--- config.mk ---
export PLATFORM = ihp-sg13g2
export DESIGN_NAME = mc_ctrl
export DESIGN_NICKNAME = d
export VERILOG_FILES = /design/src/rtl/mc_ctrl.sv
export SDC_FILE = /design/constraint.sdc
export NUM_CORES = 1
export LEC_CHECK = 0
export BUFFER_PORTS_ARGS = -buffer_cell sg13g2_buf_2
export CAP_MARGIN = 0
export CORE_AREA = 20 20 83 86
export DETAILED_ROUTE_END_ITERATION = 8
export DIE_AREA = 0 0 103 106
export GPL_ROUTABILITY_DRIVEN = 0
export HOLD_SLACK_MARGIN = 0.05
export PLACE_DENSITY_LB_ADDON = 0.2
export SLEW_MARGIN = 5
export SYNTH_ARGS = -nofsm -noshare
export SYNTH_HDL_FRONTEND = slang
export SYNTH_SLANG_ARGS = --single-unit
--- constraint.sdc ---
create_clock -name clk -period 1.39 [get_ports clk]
set_input_delay 0.3475 -clock clk [delete_from_list [all_inputs] [get_ports clk]]
set_output_delay 0.3475 -clock clk [all_outputs]
set_load 0.005 [all_outputs]
--- src/rtl/mc_ctrl.sv ---
// ---------------------------------------------------------------------------
// mc_ctrl : multi-cycle main controller for the 32-bit MIPS subset datapath.
//
// Moore FSM that walks each instruction through fetch, decode, execute,
// memory and writeback. It drives every datapath mux select and write
// enable, and acts as the producer side of the ALU interface. Control words
// are a function of the current state only. The exceptions are alu_op in
// R_EXEC, which follows funct, and pc_write in BRANCH, which follows zero
// combinationally.
//
// Supported instructions: addu, subu, ori, lw, sw, beq, lui, j. Any other
// encoding, including the all-zero nop, returns to FETCH straight from
// DECODE without asserting a write.
// ---------------------------------------------------------------------------
module mc_ctrl (
   input  logic       clk,
   input  logic       reset,
   input  logic [5:0] opcode,
   input  logic [5:0] funct,
   input  logic       zero,
   output logic       pc_write,
   output logic [1:0] pc_src,
   output logic       ir_write,
   output logic       mem_write,
   output logic       reg_write,
   output logic [1:0] reg_dst,
   output logic [1:0] mem_to_reg,
   output logic       alu_src_a,
   output logic [1:0] alu_src_b,
   output logic [1:0] ext_op,
   output logic [1:0] alu_op,
   output logic [3:0] state
);

   // -----------------------------------------------------------------------
   // State encoding. The values are visible on the debug port, so they are
   // fixed. Codes 13-15 are never entered; they recover to FETCH.
   // -----------------------------------------------------------------------
   typedef enum logic [3:0] {
      S_FETCH     = 4'd0,
      S_DECODE    = 4'd1,
      S_MEM_ADDR  = 4'd2,
      S_MEM_READ  = 4'd3,
      S_MEM_WB    = 4'd4,
      S_MEM_WRITE = 4'd5,
      S_R_EXEC    = 4'd6,
      S_R_WB      = 4'd7,
      S_BRANCH    = 4'd8,
      S_ORI_EXEC  = 4'd9,
      S_LUI_EXEC  = 4'd10,
      S_IMM_WB    = 4'd11,
      S_JUMP      = 4'd12
   } state_t;

   // Instruction field encodings
   localparam logic [5:0] OP_RTYPE = 6'b000000;
   localparam logic [5:0] OP_LW    = 6'b100011;
   localparam logic [5:0] OP_SW    = 6'b101011;
   localparam logic [5:0] OP_BEQ   = 6'b000100;
   localparam logic [5:0] OP_ORI   = 6'b001101;
   localparam logic [5:0] OP_LUI   = 6'b001111;
   localparam logic [5:0] OP_J     = 6'b000010;
   localparam logic [5:0] FN_ADDU  = 6'b100001;
   localparam logic [5:0] FN_SUBU  = 6'b100011;

   // Mux-select encodings
   localparam logic [1:0] PC_ALU     = 2'b00;  // ALU result (PC+4)
   localparam logic [1:0] PC_ALUOUT  = 2'b01;  // branch target held in ALUOut
   localparam logic [1:0] PC_JUMP    = 2'b10;  // {PC[31:28], IR[25:0], 2'b00}
   localparam logic [1:0] DST_RT     = 2'b00;
   localparam logic [1:0] DST_RD     = 2'b01;
   localparam logic [1:0] WD_ALUOUT  = 2'b00;
   localparam logic [1:0] WD_MDR     = 2'b01;
   localparam logic [1:0] B_REG      = 2'b00;
   localparam logic [1:0] B_FOUR     = 2'b01;
   localparam logic [1:0] B_IMM      = 2'b10;
   localparam logic [1:0] B_IMM_SL2  = 2'b11;
   localparam logic [1:0] EXT_ZERO   = 2'b00;
   localparam logic [1:0] EXT_SIGN   = 2'b01;
   localparam logic [1:0] EXT_LUI    = 2'b10;
   localparam logic [1:0] ALU_ADD    = 2'b00;
   localparam logic [1:0] ALU_SUB    = 2'b01;
   localparam logic [1:0] ALU_OR     = 2'b10;

   // Complete control word for one cycle
   typedef struct packed {
      logic       pc_write;
      logic [1:0] pc_src;
      logic       ir_write;
      logic       mem_write;
      logic       reg_write;
      logic [1:0] reg_dst;
      logic [1:0] mem_to_reg;
      logic       alu_src_a;
      logic [1:0] alu_src_b;
      logic [1:0] ext_op;
      logic [1:0] alu_op;
   } ctrl_t;

   state_t r_state;
   ctrl_t  w_ctrl;
   logic   w_is_addu;
   logic   w_is_subu;
   logic   w_is_rtype_ok;

   assign w_is_addu     = (funct == FN_ADDU);
   assign w_is_subu     = (funct == FN_SUBU);
   assign w_is_rtype_ok = (opcode == OP_RTYPE) && (w_is_addu || w_is_subu);

   // Quiet control word: no enables, every select at 0, sign extension.
   function automatic ctrl_t quiet_ctrl();
      ctrl_t c;
      c            = '0;
      c.ext_op     = EXT_SIGN;
      return c;
   endfunction

   // FETCH selects with every enable suppressed. This word is used during
   // reset and in the unused state codes.
   function automatic ctrl_t idle_ctrl();
      ctrl_t c;
      c            = quiet_ctrl();
      c.pc_src     = PC_ALU;
      c.alu_src_a  = 1'b0;
      c.alu_src_b  = B_FOUR;
      c.alu_op     = ALU_ADD;
      return c;
   endfunction

   // State register with next-state decode. opcode and funct are only looked
   // at in DECODE, MEM_ADDR and R_EXEC.
   // NOTE: sequential state uses non-blocking (<=) assignments so every flop
   // samples the values from before the edge, whatever the statement order.
   always_ff @(posedge clk) begin
      if (reset) begin
         r_state <= S_FETCH;
      end else begin
         case (r_state)
            S_FETCH:     r_state <= S_DECODE;
            S_DECODE: begin
               case (opcode)
                  OP_LW,
                  OP_SW:    r_state <= S_MEM_ADDR;
                  OP_RTYPE: r_state <= w_is_rtype_ok ? S_R_EXEC : S_FETCH;
                  OP_BEQ:   r_state <= S_BRANCH;
                  OP_ORI:   r_state <= S_ORI_EXEC;
                  OP_LUI:   r_state <= S_LUI_EXEC;
                  OP_J:     r_state <= S_JUMP;
                  default:  r_state <= S_FETCH;
               endcase
            end
            S_MEM_ADDR: begin
               if (opcode == OP_LW)      r_state <= S_MEM_READ;
               else if (opcode == OP_SW) r_state <= S_MEM_WRITE;
               else                      r_state <= S_FETCH;
            end
            S_MEM_READ:  r_state <= S_MEM_WB;
            S_MEM_WB:    r_state <= S_FETCH;
            S_MEM_WRITE: r_state <= S_FETCH;
            S_R_EXEC:    r_state <= S_R_WB;
            S_R_WB:      r_state <= S_FETCH;
            S_BRANCH:    r_state <= S_FETCH;
            S_ORI_EXEC:  r_state <= S_IMM_WB;
            S_LUI_EXEC:  r_state <= S_IMM_WB;
            S_IMM_WB:    r_state <= S_FETCH;
            S_JUMP:      r_state <= S_FETCH;
            default:     r_state <= S_FETCH;
         endcase
      end
   end

   // Control word decode from the current state. While reset is high, the
   // word is overridden so that no write can reach the datapath.
   // NOTE: w_ctrl gets a full default before the case, so every path assigns
   // every bit and no latch can be inferred.
   always_comb begin
      w_ctrl = quiet_ctrl();
      case (r_state)
         S_FETCH: begin
            w_ctrl           = idle_ctrl();
            w_ctrl.ir_write  = 1'b1;
            w_ctrl.pc_write  = 1'b1;
         end
         S_DECODE: begin
            // Branch target PC + (sext(imm) << 2) is precomputed into ALUOut
            w_ctrl.alu_src_a = 1'b0;
            w_ctrl.alu_src_b = B_IMM_SL2;
            w_ctrl.alu_op    = ALU_ADD;
         end
         S_MEM_ADDR: begin
            w_ctrl.alu_src_a = 1'b1;
            w_ctrl.alu_src_b = B_IMM;
            w_ctrl.ext_op    = EXT_SIGN;
            w_ctrl.alu_op    = ALU_ADD;
         end
         S_MEM_READ: begin
            // MDR captures memory data on its own; nothing to enable
         end
         S_MEM_WB: begin
            w_ctrl.reg_write  = 1'b1;
            w_ctrl.reg_dst    = DST_RT;
            w_ctrl.mem_to_reg = WD_MDR;
         end
         S_MEM_WRITE: begin
            w_ctrl.mem_write = 1'b1;
         end
         S_R_EXEC: begin
            w_ctrl.alu_src_a = 1'b1;
            w_ctrl.alu_src_b = B_REG;
            w_ctrl.alu_op    = w_is_subu ? ALU_SUB : ALU_ADD;
         end
         S_R_WB: begin
            w_ctrl.reg_write  = 1'b1;
            w_ctrl.reg_dst    = DST_RD;
            w_ctrl.mem_to_reg = WD_ALUOUT;
         end
         S_BRANCH: begin
            // Compare rs with rt. Take the ALUOut target only when equal.
            w_ctrl.alu_src_a = 1'b1;
            w_ctrl.alu_src_b = B_REG;
            w_ctrl.alu_op    = ALU_SUB;
            w_ctrl.pc_src    = PC_ALUOUT;
            w_ctrl.pc_write  = zero;
         end
         S_ORI_EXEC: begin
            w_ctrl.alu_src_a = 1'b1;
            w_ctrl.alu_src_b = B_IMM;
            w_ctrl.ext_op    = EXT_ZERO;
            w_ctrl.alu_op    = ALU_OR;
         end
         S_LUI_EXEC: begin
            // rs is $0 for lui, so $0 + (imm << 16) is the result
            w_ctrl.alu_src_a = 1'b1;
            w_ctrl.alu_src_b = B_IMM;
            w_ctrl.ext_op    = EXT_LUI;
            w_ctrl.alu_op    = ALU_ADD;
         end
         S_IMM_WB: begin
            w_ctrl.reg_write  = 1'b1;
            w_ctrl.reg_dst    = DST_RT;
            w_ctrl.mem_to_reg = WD_ALUOUT;
         end
         S_JUMP: begin
            w_ctrl.pc_write = 1'b1;
            w_ctrl.pc_src   = PC_JUMP;
         end
         default: begin
            w_ctrl = idle_ctrl();
         end
      endcase

      if (reset) begin
         w_ctrl = idle_ctrl();
      end
   end

   assign pc_write   = w_ctrl.pc_write;
   assign pc_src     = w_ctrl.pc_src;
   assign ir_write   = w_ctrl.ir_write;
   assign mem_write  = w_ctrl.mem_write;
   assign reg_write  = w_ctrl.reg_write;
   assign reg_dst    = w_ctrl.reg_dst;
   assign mem_to_reg = w_ctrl.mem_to_reg;
   assign alu_src_a  = w_ctrl.alu_src_a;
   assign alu_src_b  = w_ctrl.alu_src_b;
   assign ext_op     = w_ctrl.ext_op;
   assign alu_op     = w_ctrl.alu_op;
   assign state      = r_state;

endmodule
* Yosys cells after proc, flatten, opt, wreduce, memory -nomap -nowiden *
Cells that the tools add are included.

word-level totals
  register bits after elaboration = 4
  word-level logic and storage cells = 44
  bits of input ports = 15

cells by class
  reduce and logical (&&, ||, !) cells = 9
  equal/unequal tests = 20
  multiplexer cells = 14

operators by type and width
  cell                                           count
  case mux 4 bit (6 select lines)                2
  == test 6 bit, second input constant           4
  == test 4 bit, second input constant           5
  two-way mux 17 bit                             1
  == test 4 x 3 -> 1 bit, second input constant  4
  case mux 5 bit (3 select lines)                1
  == test 6 x 4 -> 1 bit, second input constant  2
  case mux 3 bit (4 select lines)                1
  two-way mux 3 bit                              3
  case mux 3 bit (3 select lines)                1
  == test 4 x 2 -> 1 bit, second input constant  2
  == test 6 x 2 -> 1 bit, second input constant  1
  == test 6 x 3 -> 1 bit, second input constant  1
  zero test 6 bit                                1
  case mux 2 bit (3 select lines)                1
  OR reduction 2 bit                             3
  OR reduction 6 bit                             1
  == test 4 x 1 -> 1 bit, second input constant  1
  zero test 4 bit                                1
  case mux 2 bit (2 select lines)                1
  two-way mux 1 bit                              3
  OR reduction 3 bit                             1
  logical AND 1 bit                              1
  logical OR 1 bit                               1

* Logic depth before layout (Yosys ltp) *
Gate-level depths: netlist of the first run.

  depth after elaboration = 6
  gate-level depth with buffers = 6
  mapped depth without buffers = 5

* Worst setup path before layout of the first run *
Ideal clock, no wire load.

  path kind = in2out
  start = in funct[4]
  end = out alu_op[0]
  path slack = 239 ps
  cell stages on the path = 4
  arrival time = 804 ps
  cells stage by stage = nor2_1 > nand4_1 > or3_1 > a21oi_1

on the way
  word-level cells in the longest chain between the ends = 4

RTL lines
  item                             RTL line  source
  start: declaration               19        input logic [5:0] funct,
  == test 6 bit                    107       assign w_is_subu = (funct == FN_SUBU);
  two-way mux 1 bit                210       w_ctrl.alu_op = w_is_subu ? ALU_SUB : ALU_ADD;
  case mux 2 bit (3 select lines)  178       case (r_state)
  two-way mux 17 bit               252       if (reset) begin
  end: declaration                 31        output logic [1:0] alu_op,

Every way passes these cells.

* Final worst setup path of the first run *
Ends and elaborated chain as after synthesis.

==> flow_metrics.tcl, run 1 <==
set metrics [dict create \
    synth.area.top_cells "dfrbpq_1 (18%), o21ai_1 (8.3%), nor3_1 (7.5%), a21oi_1 (6.7%), buf_8 (6.5%)" \
    design_area_um2 1370 \
    syn_area_per_cell_um2 12.3 \
    rows 16 \
    yosysTopAreaCell "dfrbpq_1" \
    vias_per_cell 5.48 \
    syn_inst 89 \
    slew_headroom_pct 91.4 \
    antenna_found_initial 0 \
    switching_power_uw 69.3 \
    postCtsSetupRepairBufs 0 \
    min_path_type "in -> reg" \
    ys_seq_area_share_pct 18.0 \
    dp_hpwl_um 2490 \
    cts_resized 0 \
    grt_pass1_vias 748 \
    yosysWarningCount 1 \
    start_util_pct 28.9 \
    grt_overflow 0 \
    period_share_pct 92.0 \
    worst-slew-pin-transition_ns 0.215 \
    seqPwrFrac_pct 54.6 \
    comb_power_share_pct 22.2 \
    cts_max_level 1 \
    post-place-ws_ns 0.0996 \
    path_class "in -> out" \
    vias 718 \
    die_w_um 103 \
    worstSkewPairLatency_ns 0.13 \
    setup_tns_ns 0 \
    outcome "finished clean" \
    cp.arrival_ns 0.93 \
    cts_buffers 3 \
    drt_wl_total_um 2950 \
    finalPower_uw 301 \
    start_kind "input pin" \
    rsz0062_at_grt "no" \
    post_drt_wl_per_cell_um 22.5 \
    fin_nets 148 \
    layout-drive-gt1-share_pct 38.2 \
    timing.final.hold_violations 0 \
    synth_top_area_share_pct 18.0 \
    drv_cap 0 \
    worstSetupEndpointType "output port" \
    grt_max_degree 9 \
    p_leak_uw 0.153 \
    ir_worst_vdd_v 0.00136 \
    internal_power_uw 232 \
    final_cell_mix "buf_2 (36), o21ai_1 (10), nor2_1 (9), nor3_1 (9)" \
    synthesis.area_um2 1090 \
    cts_hold_buf 0 \
    setup_ws_ns 0.111 \
    path_clk_slew_ns 0.03 \
    syn_to_final_growth_pct 26.0 \
    cp.required_ns 1.04 \
    grt_pass1_wl_um 4640 \
    pin_count 36 \
    fin_skew_ns 0.00149 \
    cts_root_buf "buf_2" \
    worst-path-max-fanout 2 \
    dr.pass1.iters 4 \
    ys_ff_latch 4 \
    drcViolationCount 0 \
    synth_ff_type "dfrbpq_1" \
    place_area_um2 1350 \
    p_per_area_nw_per_um2 219 \
    fmax_mhz 782 \
    slew_violations 0 \
    p_sw_share_pct 23.0 \
    period_needed_ns 1.28 \
    dieHeight_um 106 \
    coreArea_um2 3770 \
    first_iter_violations 48 \
    nWellTaps 0 \
    hold_ws_ns 0.449 \
    setup_viol 0 \
    clockPowerShare_pct 23.2 \
    cts_tree "built" \
    final_common_cell "buf_2" \
    diodes 0 \
    numClockSinks 4 \
    synth.distinct_cells 32 \
    clock_path_buffers 2 \
    io_buffers 33 \
    grt_use_total_pct 3.82 \
    largest_reg_flops 4 \
    fanout_violations 0 \
    die_area_um2 10900 \
    postRouteAntennaNets 0 \
]
[final timing paths]
check | startpoint | endpoint | slack (ns) | cells after the start
max | funct[4] | alu_op[0] | 0.11 | 6
min | opcode[5] | state[3]$_SDFF_PP0_ | 0.45 | 4
max reg2reg | state[2]$_SDFF_PP0_ | state[1]$_SDFF_PP0_ | 0.34 | 5
min reg2reg | state[0]$_SDFF_PP0_ | state[2]$_SDFF_PP0_ | 0.48 | 4
[worst max-delay path, stage by stage]
cell and delay [ns]:
buf_2 0.06, nor2_1 0.06, nand4_1 0.13, or3_1 0.17, a21oi_1 0.08, buf_2 0.09
[power by group through the flow]
stage	sequential (uW)	combinational, uW	clock, uW
floorplan	163	40.2	0
global placement	166	64.9	0
detailed placement	166	66.5	0
CTS	165	66.8	72.3
global route	165	74.3	81.1
finish	164	66.8	69.7
[kinds of logic after synthesis]
family                 Yosys count  share of synthesized area [%]
AO/OA/AOI/OAI                   24                           22.3
buffers and inverters           11                           16.0
flip-flops                       4                           18.0
AND/OR/NAND/NOR                 47                           41.1
XOR/XNOR                         1                           1.33
other                            2                           1.33
[final cells by class]
class	count	area [um^2]
clock buffers	3	27.2
fillers	269	2400
inverters	5	43.5
multi-input cells	72	706
flip-flops and latches	4	196
tie cells	6	43.5
repair buffers	41	357
[cell usage after synthesis (2+ instances only)]
| master | number |
|---|---|
| buf_8 | 3 |
| nor2b_1 | 2 |
| nand4_1 | 3 |
| or2_1 | 2 |
| a21o_1 | 2 |
| nand2_1 | 7 |
| inv_4 | 3 |
| o21ai_1 | 10 |
| inv_1 | 2 |
| dfrbpq_1 | 4 |
| nor2_2 | 3 |
| nand3_1 | 2 |
| nor3_1 | 9 |
| a21oi_1 | 8 |
| nor2_1 | 9 |
| nand2_2 | 3 |
| buf_1 | 2 |
[per-stage QoR]
stage / utilization (%) / instances
2_1_floorplan: - / 93
3_3_place_gp: 35.7 / 128
3_5_place_dp: 35.7 / 128
4_1_cts: 36.4 / 131
5_1_grt: 36.4 / 131
6_report: 36.4 / 131
[layer usage]
layer / vias to the layer above / track usage, % / routed length, um
Metal2: 320 / 10.5 / 1740
Metal4: 0 / 0 / 11
Metal5: - / 0 / 0
Metal1: 391 / - / -
Metal3: 7 / 5.56 / 1200
Note: power is estimated with default switching activity, not from simulation.
==> run 2: changes to the inputs <==
Settings changed: CTS_BUF_LIST from default to sg13g2_buf_4.
==> flow_metrics.tcl, run 2 (synthesis results as in run 1) <==
set metrics [dict create \
    r2r_slack_ns 0.35 \
    p_leak_uw 0.152 \
    setup_ws_ns 0.108 \
    min_path_type "in -> reg" \
    pin_count 36 \
    setup_tns_ns 0 \
    largest_reg_flops 4 \
    drv_cap 0 \
    fanout_violations 0 \
    cts_buffers 3 \
    grt_overflow 0 \
    start_kind "flip-flop" \
    cp.required_ns 1.04 \
    hold_ws_ns 0.432 \
    hp-start "opcode[5]" \
    slew_violations 0 \
    wl_metal4_um 9 \
    vias_per_cell 5.47 \
    fin_skew_ns 0.000815 \
    layout-drive-gt1-share_pct 38.2 \
    drt_wl_total_um 2940 \
    ff2ff_path_depth 5 \
    outcome "finished clean" \
    coreArea_um2 3770 \
    max_stage_delay_ns 0.25 \
    vias 716 \
    postCtsSetupRepairBufs 0 \
    diodes 0 \
    rsz0062_at_grt "no" \
    post_drt_wl_per_cell_um 22.4 \
    grt_max_degree 9 \
    clock_path_buffers 2 \
    finalPower_uw 339 \
    cp_num_buf_inv 2 \
    final_common_cell "buf_2" \
    ir_worst_vdd_v 0.000404 \
    timing.final.hold_violations 0 \
    post-place-ws_ns 0.0996 \
    start_util_pct 28.9 \
    metal2_usage_pct 10.5 \
    cts_hold_buf 0 \
    grt_util_metal3_pct 5.56 \
    fin_nets 148 \
    metal3_length_um 1200 \
    die_area_um2 10900 \
    cts_root_buf "buf_4" \
    worst-slew-pin-transition_ns 0.215 \
    dr.pass1.iters 4 \
    worst-path-max-fanout 7 \
    period_share_pct 92.2 \
    io_buffers 33 \
    worstSetupEndpointType "output port" \
    first_iter_violations 37 \
    postRouteAntennaNets 0 \
    grt_use_total_pct 3.82 \
    worstSkewPairLatency_ns 0.15 \
    critPathTopFamily "buffers and inverters" \
    slew_headroom_pct 91.4 \
    cts_resized 0 \
    nFillCells 271 \
    numClockSinks 4 \
    drcViolationCount 0 \
    nWellTaps 0 \
    p_per_area_nw_per_um2 244 \
    setup_viol 0 \
    cts_tree "built" \
    path_cells "buf_1, nand2_1, or3_1, a21oi_1, buf_2" \
    cts_max_level 1 \
    grt_pass1_wl_um 4630 \
    r2r-end "state[1]$_SDFF_PP0_" \
    path_class "reg -> out" \
    grt_pass1_vias 748 \
    hold_end "state[3]$_SDFF_PP0_" \
    dieHeight_um 106 \
    fmax_mhz 780 \
    rows 16 \
    period_needed_ns 1.28 \
    cp.depth 5 \
    worstHoldPathCells 4 \
    syn_to_final_growth_pct 27.5 \
    dp_hpwl_um 2490 \
    grt_busiest_layer "Metal2" \
    die_w_um 103 \
    wl_metal2_um 1730 \
    metal4_usage_pct 0 \
    path_clk_slew_ns 0.03 \
    r2r_start "state[1]$_SDFF_PP0_" \
    slowest_stage "dfrbpq_1" \
    antenna_found_initial 0 \
    cp.arrival_ns 0.93 \
    final_cell_mix "buf_2 (33), o21ai_1 (10), nor2_1 (9), nor3_1 (9)" \
]
-- run 2: cell count changes in the layout (fill, tap and decap cells not counted) --
cell / delta
buf_2: -3
buf_4: +3
-- run 2: per-layer routing --
layer   share of wire [%]  vias up
Metal5                  0        -
Metal4               0.31        0
Metal3                 41        5
Metal2                 59      319
Metal1                  -      392
-- run 2: metrics by stage --
step | cells | utilization, % | cell area (um^2)
floorplan | 93 | - | 1120
CTS | 131 | 36.8 | 1390
detailed placement | 128 | 35.7 | 1350
global route | 131 | 36.8 | 1390
global placement | 128 | 35.7 | 1350
finish | 131 | 36.8 | 1390
-- run 2: layout make-up --
class,count,area [um^2],share of cell area (%)
timing repair buffer,41,357,25.7
clock buffer,3,43.5,3.13
sequential,4,196,14.1
multi-input combinational,72,706,50.8
tie,6,43.5,3.13
inverter,5,43.5,3.13
-- run 2: worst max path at each step --
| stage | start | to | slack (ns) |
|---|---|---|---|
| 4_1_cts | state[2]$_SDFF_PP0_ | alu_op[0] | 0.09 |
| 5_1_grt | state[1]$_SDFF_PP0_ | ext_op[0] | 0.02 |
| 2_1_floorplan | funct[4] | alu_op[0] | 0.24 |
| 6_report | state[1]$_SDFF_PP0_ | alu_op[0] | 0.11 |
| 3_5_place_dp | funct[4] | alu_op[0] | 0.1 |
| 3_3_place_gp | funct[4] | alu_op[0] | 0.11 |
-- run 2: worst register-to-register path: stages, from the launching register on --
cell      delay [ns]
dfrbpq_1        0.25
nand2b_2        0.13
buf_1           0.14
a21oi_2         0.08
o21ai_1         0.21
o21ai_1         0.11
-- run 2: report_power, final --
group	internal, uW	switching (uW)
Combinational	29.9	36.8
Sequential	160	4.88
Clock	78.2	29.5
==> run 3: changes to the inputs <==
Settings changed: RECOVER_POWER from default to 25.
==> flow_metrics.tcl, run 3 (synthesis results as in run 1) <==
set metrics [dict create \
    vias 731 \
    cts_resized 0 \
    largest_reg_flops 4 \
    p_leak_uw 0.152 \
    first_iter_violations 40 \
    cp.required_ns 1.04 \
    syn_to_final_growth_pct 26.3 \
    setup_ws_ns 0.111 \
    grt_max_degree 9 \
    grt_pass1_wl_um 4630 \
    hold_ws_ns 0.431 \
    cp.arrival_ns 0.93 \
    setup_tns_ns 0 \
    path_clk_slew_ns 0.03 \
    hp-start "opcode[5]" \
    antenna_found_initial 0 \
    start_kind "input pin" \
    period_share_pct 92.0 \
    vias_per_cell 5.58 \
    layout-drive-gt1-share_pct 34.4 \
    fanout_violations 0 \
    drv_cap 0 \
    fmax_mhz 782 \
    worst-slew-pin-transition_ns 0.219 \
    coreArea_um2 3770 \
    clock_path_buffers 2 \
    slew_violations 0 \
    nFillCells 274 \
    dp_hpwl_um 2490 \
    hold_end "state[3]$_SDFF_PP0_" \
    r2r_slack_ns 0.35 \
    diodes 0 \
    wl_metal2_um 1710 \
    start_util_pct 28.9 \
    wl_metal4_um 14 \
    post-place-ws_ns 0.0996 \
    pin_count 36 \
    cts_root_buf "buf_4" \
    slew_headroom_pct 91.3 \
    fin_nets 148 \
    drcViolationCount 0 \
    drt_wl_total_um 2940 \
    numClockSinks 4 \
    metal3_length_um 1220 \
    grt_use_total_pct 3.82 \
    worst-path-max-fanout 2 \
    path_class "in -> out" \
    cts_max_level 1 \
    rows 16 \
    fin_skew_ns 0.000813 \
    period_needed_ns 1.28 \
    worstSkewPairLatency_ns 0.15 \
    timing.final.hold_violations 0 \
    grt_overflow 0 \
    cts_hold_buf 0 \
    setup_viol 0 \
    r2r_start "state[1]$_SDFF_PP0_" \
    ir_worst_vdd_v 0.000435 \
    worstSetupEndpointType "output port" \
    die_w_um 103 \
    min_path_type "in -> reg" \
    grt_pass1_vias 748 \
    highest_layer "Metal4" \
    io_buffers 33 \
    ff2ff_path_depth 5 \
    final_common_cell "buf_2" \
    postRouteAntennaNets 0 \
    r2r-end "state[1]$_SDFF_PP0_" \
    worstHoldPathCells 4 \
    multi_input_area_um2 700 \
    post_drt_wl_per_cell_um 22.5 \
    utilization_pct 36.5 \
    dr.pass1.iters 4 \
    dieHeight_um 106 \
    nWellTaps 0 \
    rsz0062_at_grt "no" \
    seqCellArea_um2 196 \
    cts_tree "built" \
    die_area_um2 10900 \
    p_per_area_nw_per_um2 246 \
    postCtsSetupRepairBufs 0 \
    final_cell_mix "buf_2 (29), buf_1 (12), o21ai_1 (10)" \
    outcome "finished clean" \
    cts_buffers 3 \
]
[run 3: cell count changes in the layout (fill, tap and decap cells not counted)]
cell     before  now
a21oi_1       8    9
a21oi_2       1    0
buf_1         8   12
buf_2        33   29
[run 3: routing by layer]
metal / global-route usage (%) / vias up
Metal2: 10.5 / 330
Metal5: 0 / -
Metal1: - / 392
Metal4: 0 / 0
Metal3: 5.56 / 9
[run 3: worst max-delay path, cell delays in order]
cell,delay [ns]
buf_2,0.06
nor2_1,0.06
nand4_1,0.13
or3_1,0.17
a21oi_1,0.08
buf_2,0.09
[run 3: area by class of cell]
cell class | count | area share [%]
repair buffers | 41 | 25.4
inverters | 5 | 3.16
tie cells | 6 | 3.16
clock buffers | 3 | 3.16
flip-flops and latches | 4 | 14.2
multi-input cells | 72 | 50.9
[run 3: how the worst max path moves through the flow]
stage                                    from   endpoint  slack (ns)  depth (start not counted)
after floorplan                      funct[4]  alu_op[0]        0.24                          4
after global placement               funct[4]  alu_op[0]        0.11                          6
after detailed placement             funct[4]  alu_op[0]         0.1                          6
after CTS                 state[2]$_SDFF_PP0_  alu_op[0]        0.09                          6
after global routing      state[1]$_SDFF_PP0_  ext_op[0]        0.02                          5
final                                funct[4]  alu_op[0]        0.11                          6
[run 3: power by group]
part	switching [uW]	internal [uW]
Sequential	4.82	160
Clock	29.6	78.2
Combinational	36.6	29.2
[run 3: stage by stage]
step	std cells	power (uW)	area, um^2
final	131	338	1380
after global routing	131	358	1380
after CTS	131	342	1390
after detailed placement	128	232	1350
after global placement	128	231	1350
after floorplan	93	203	1120
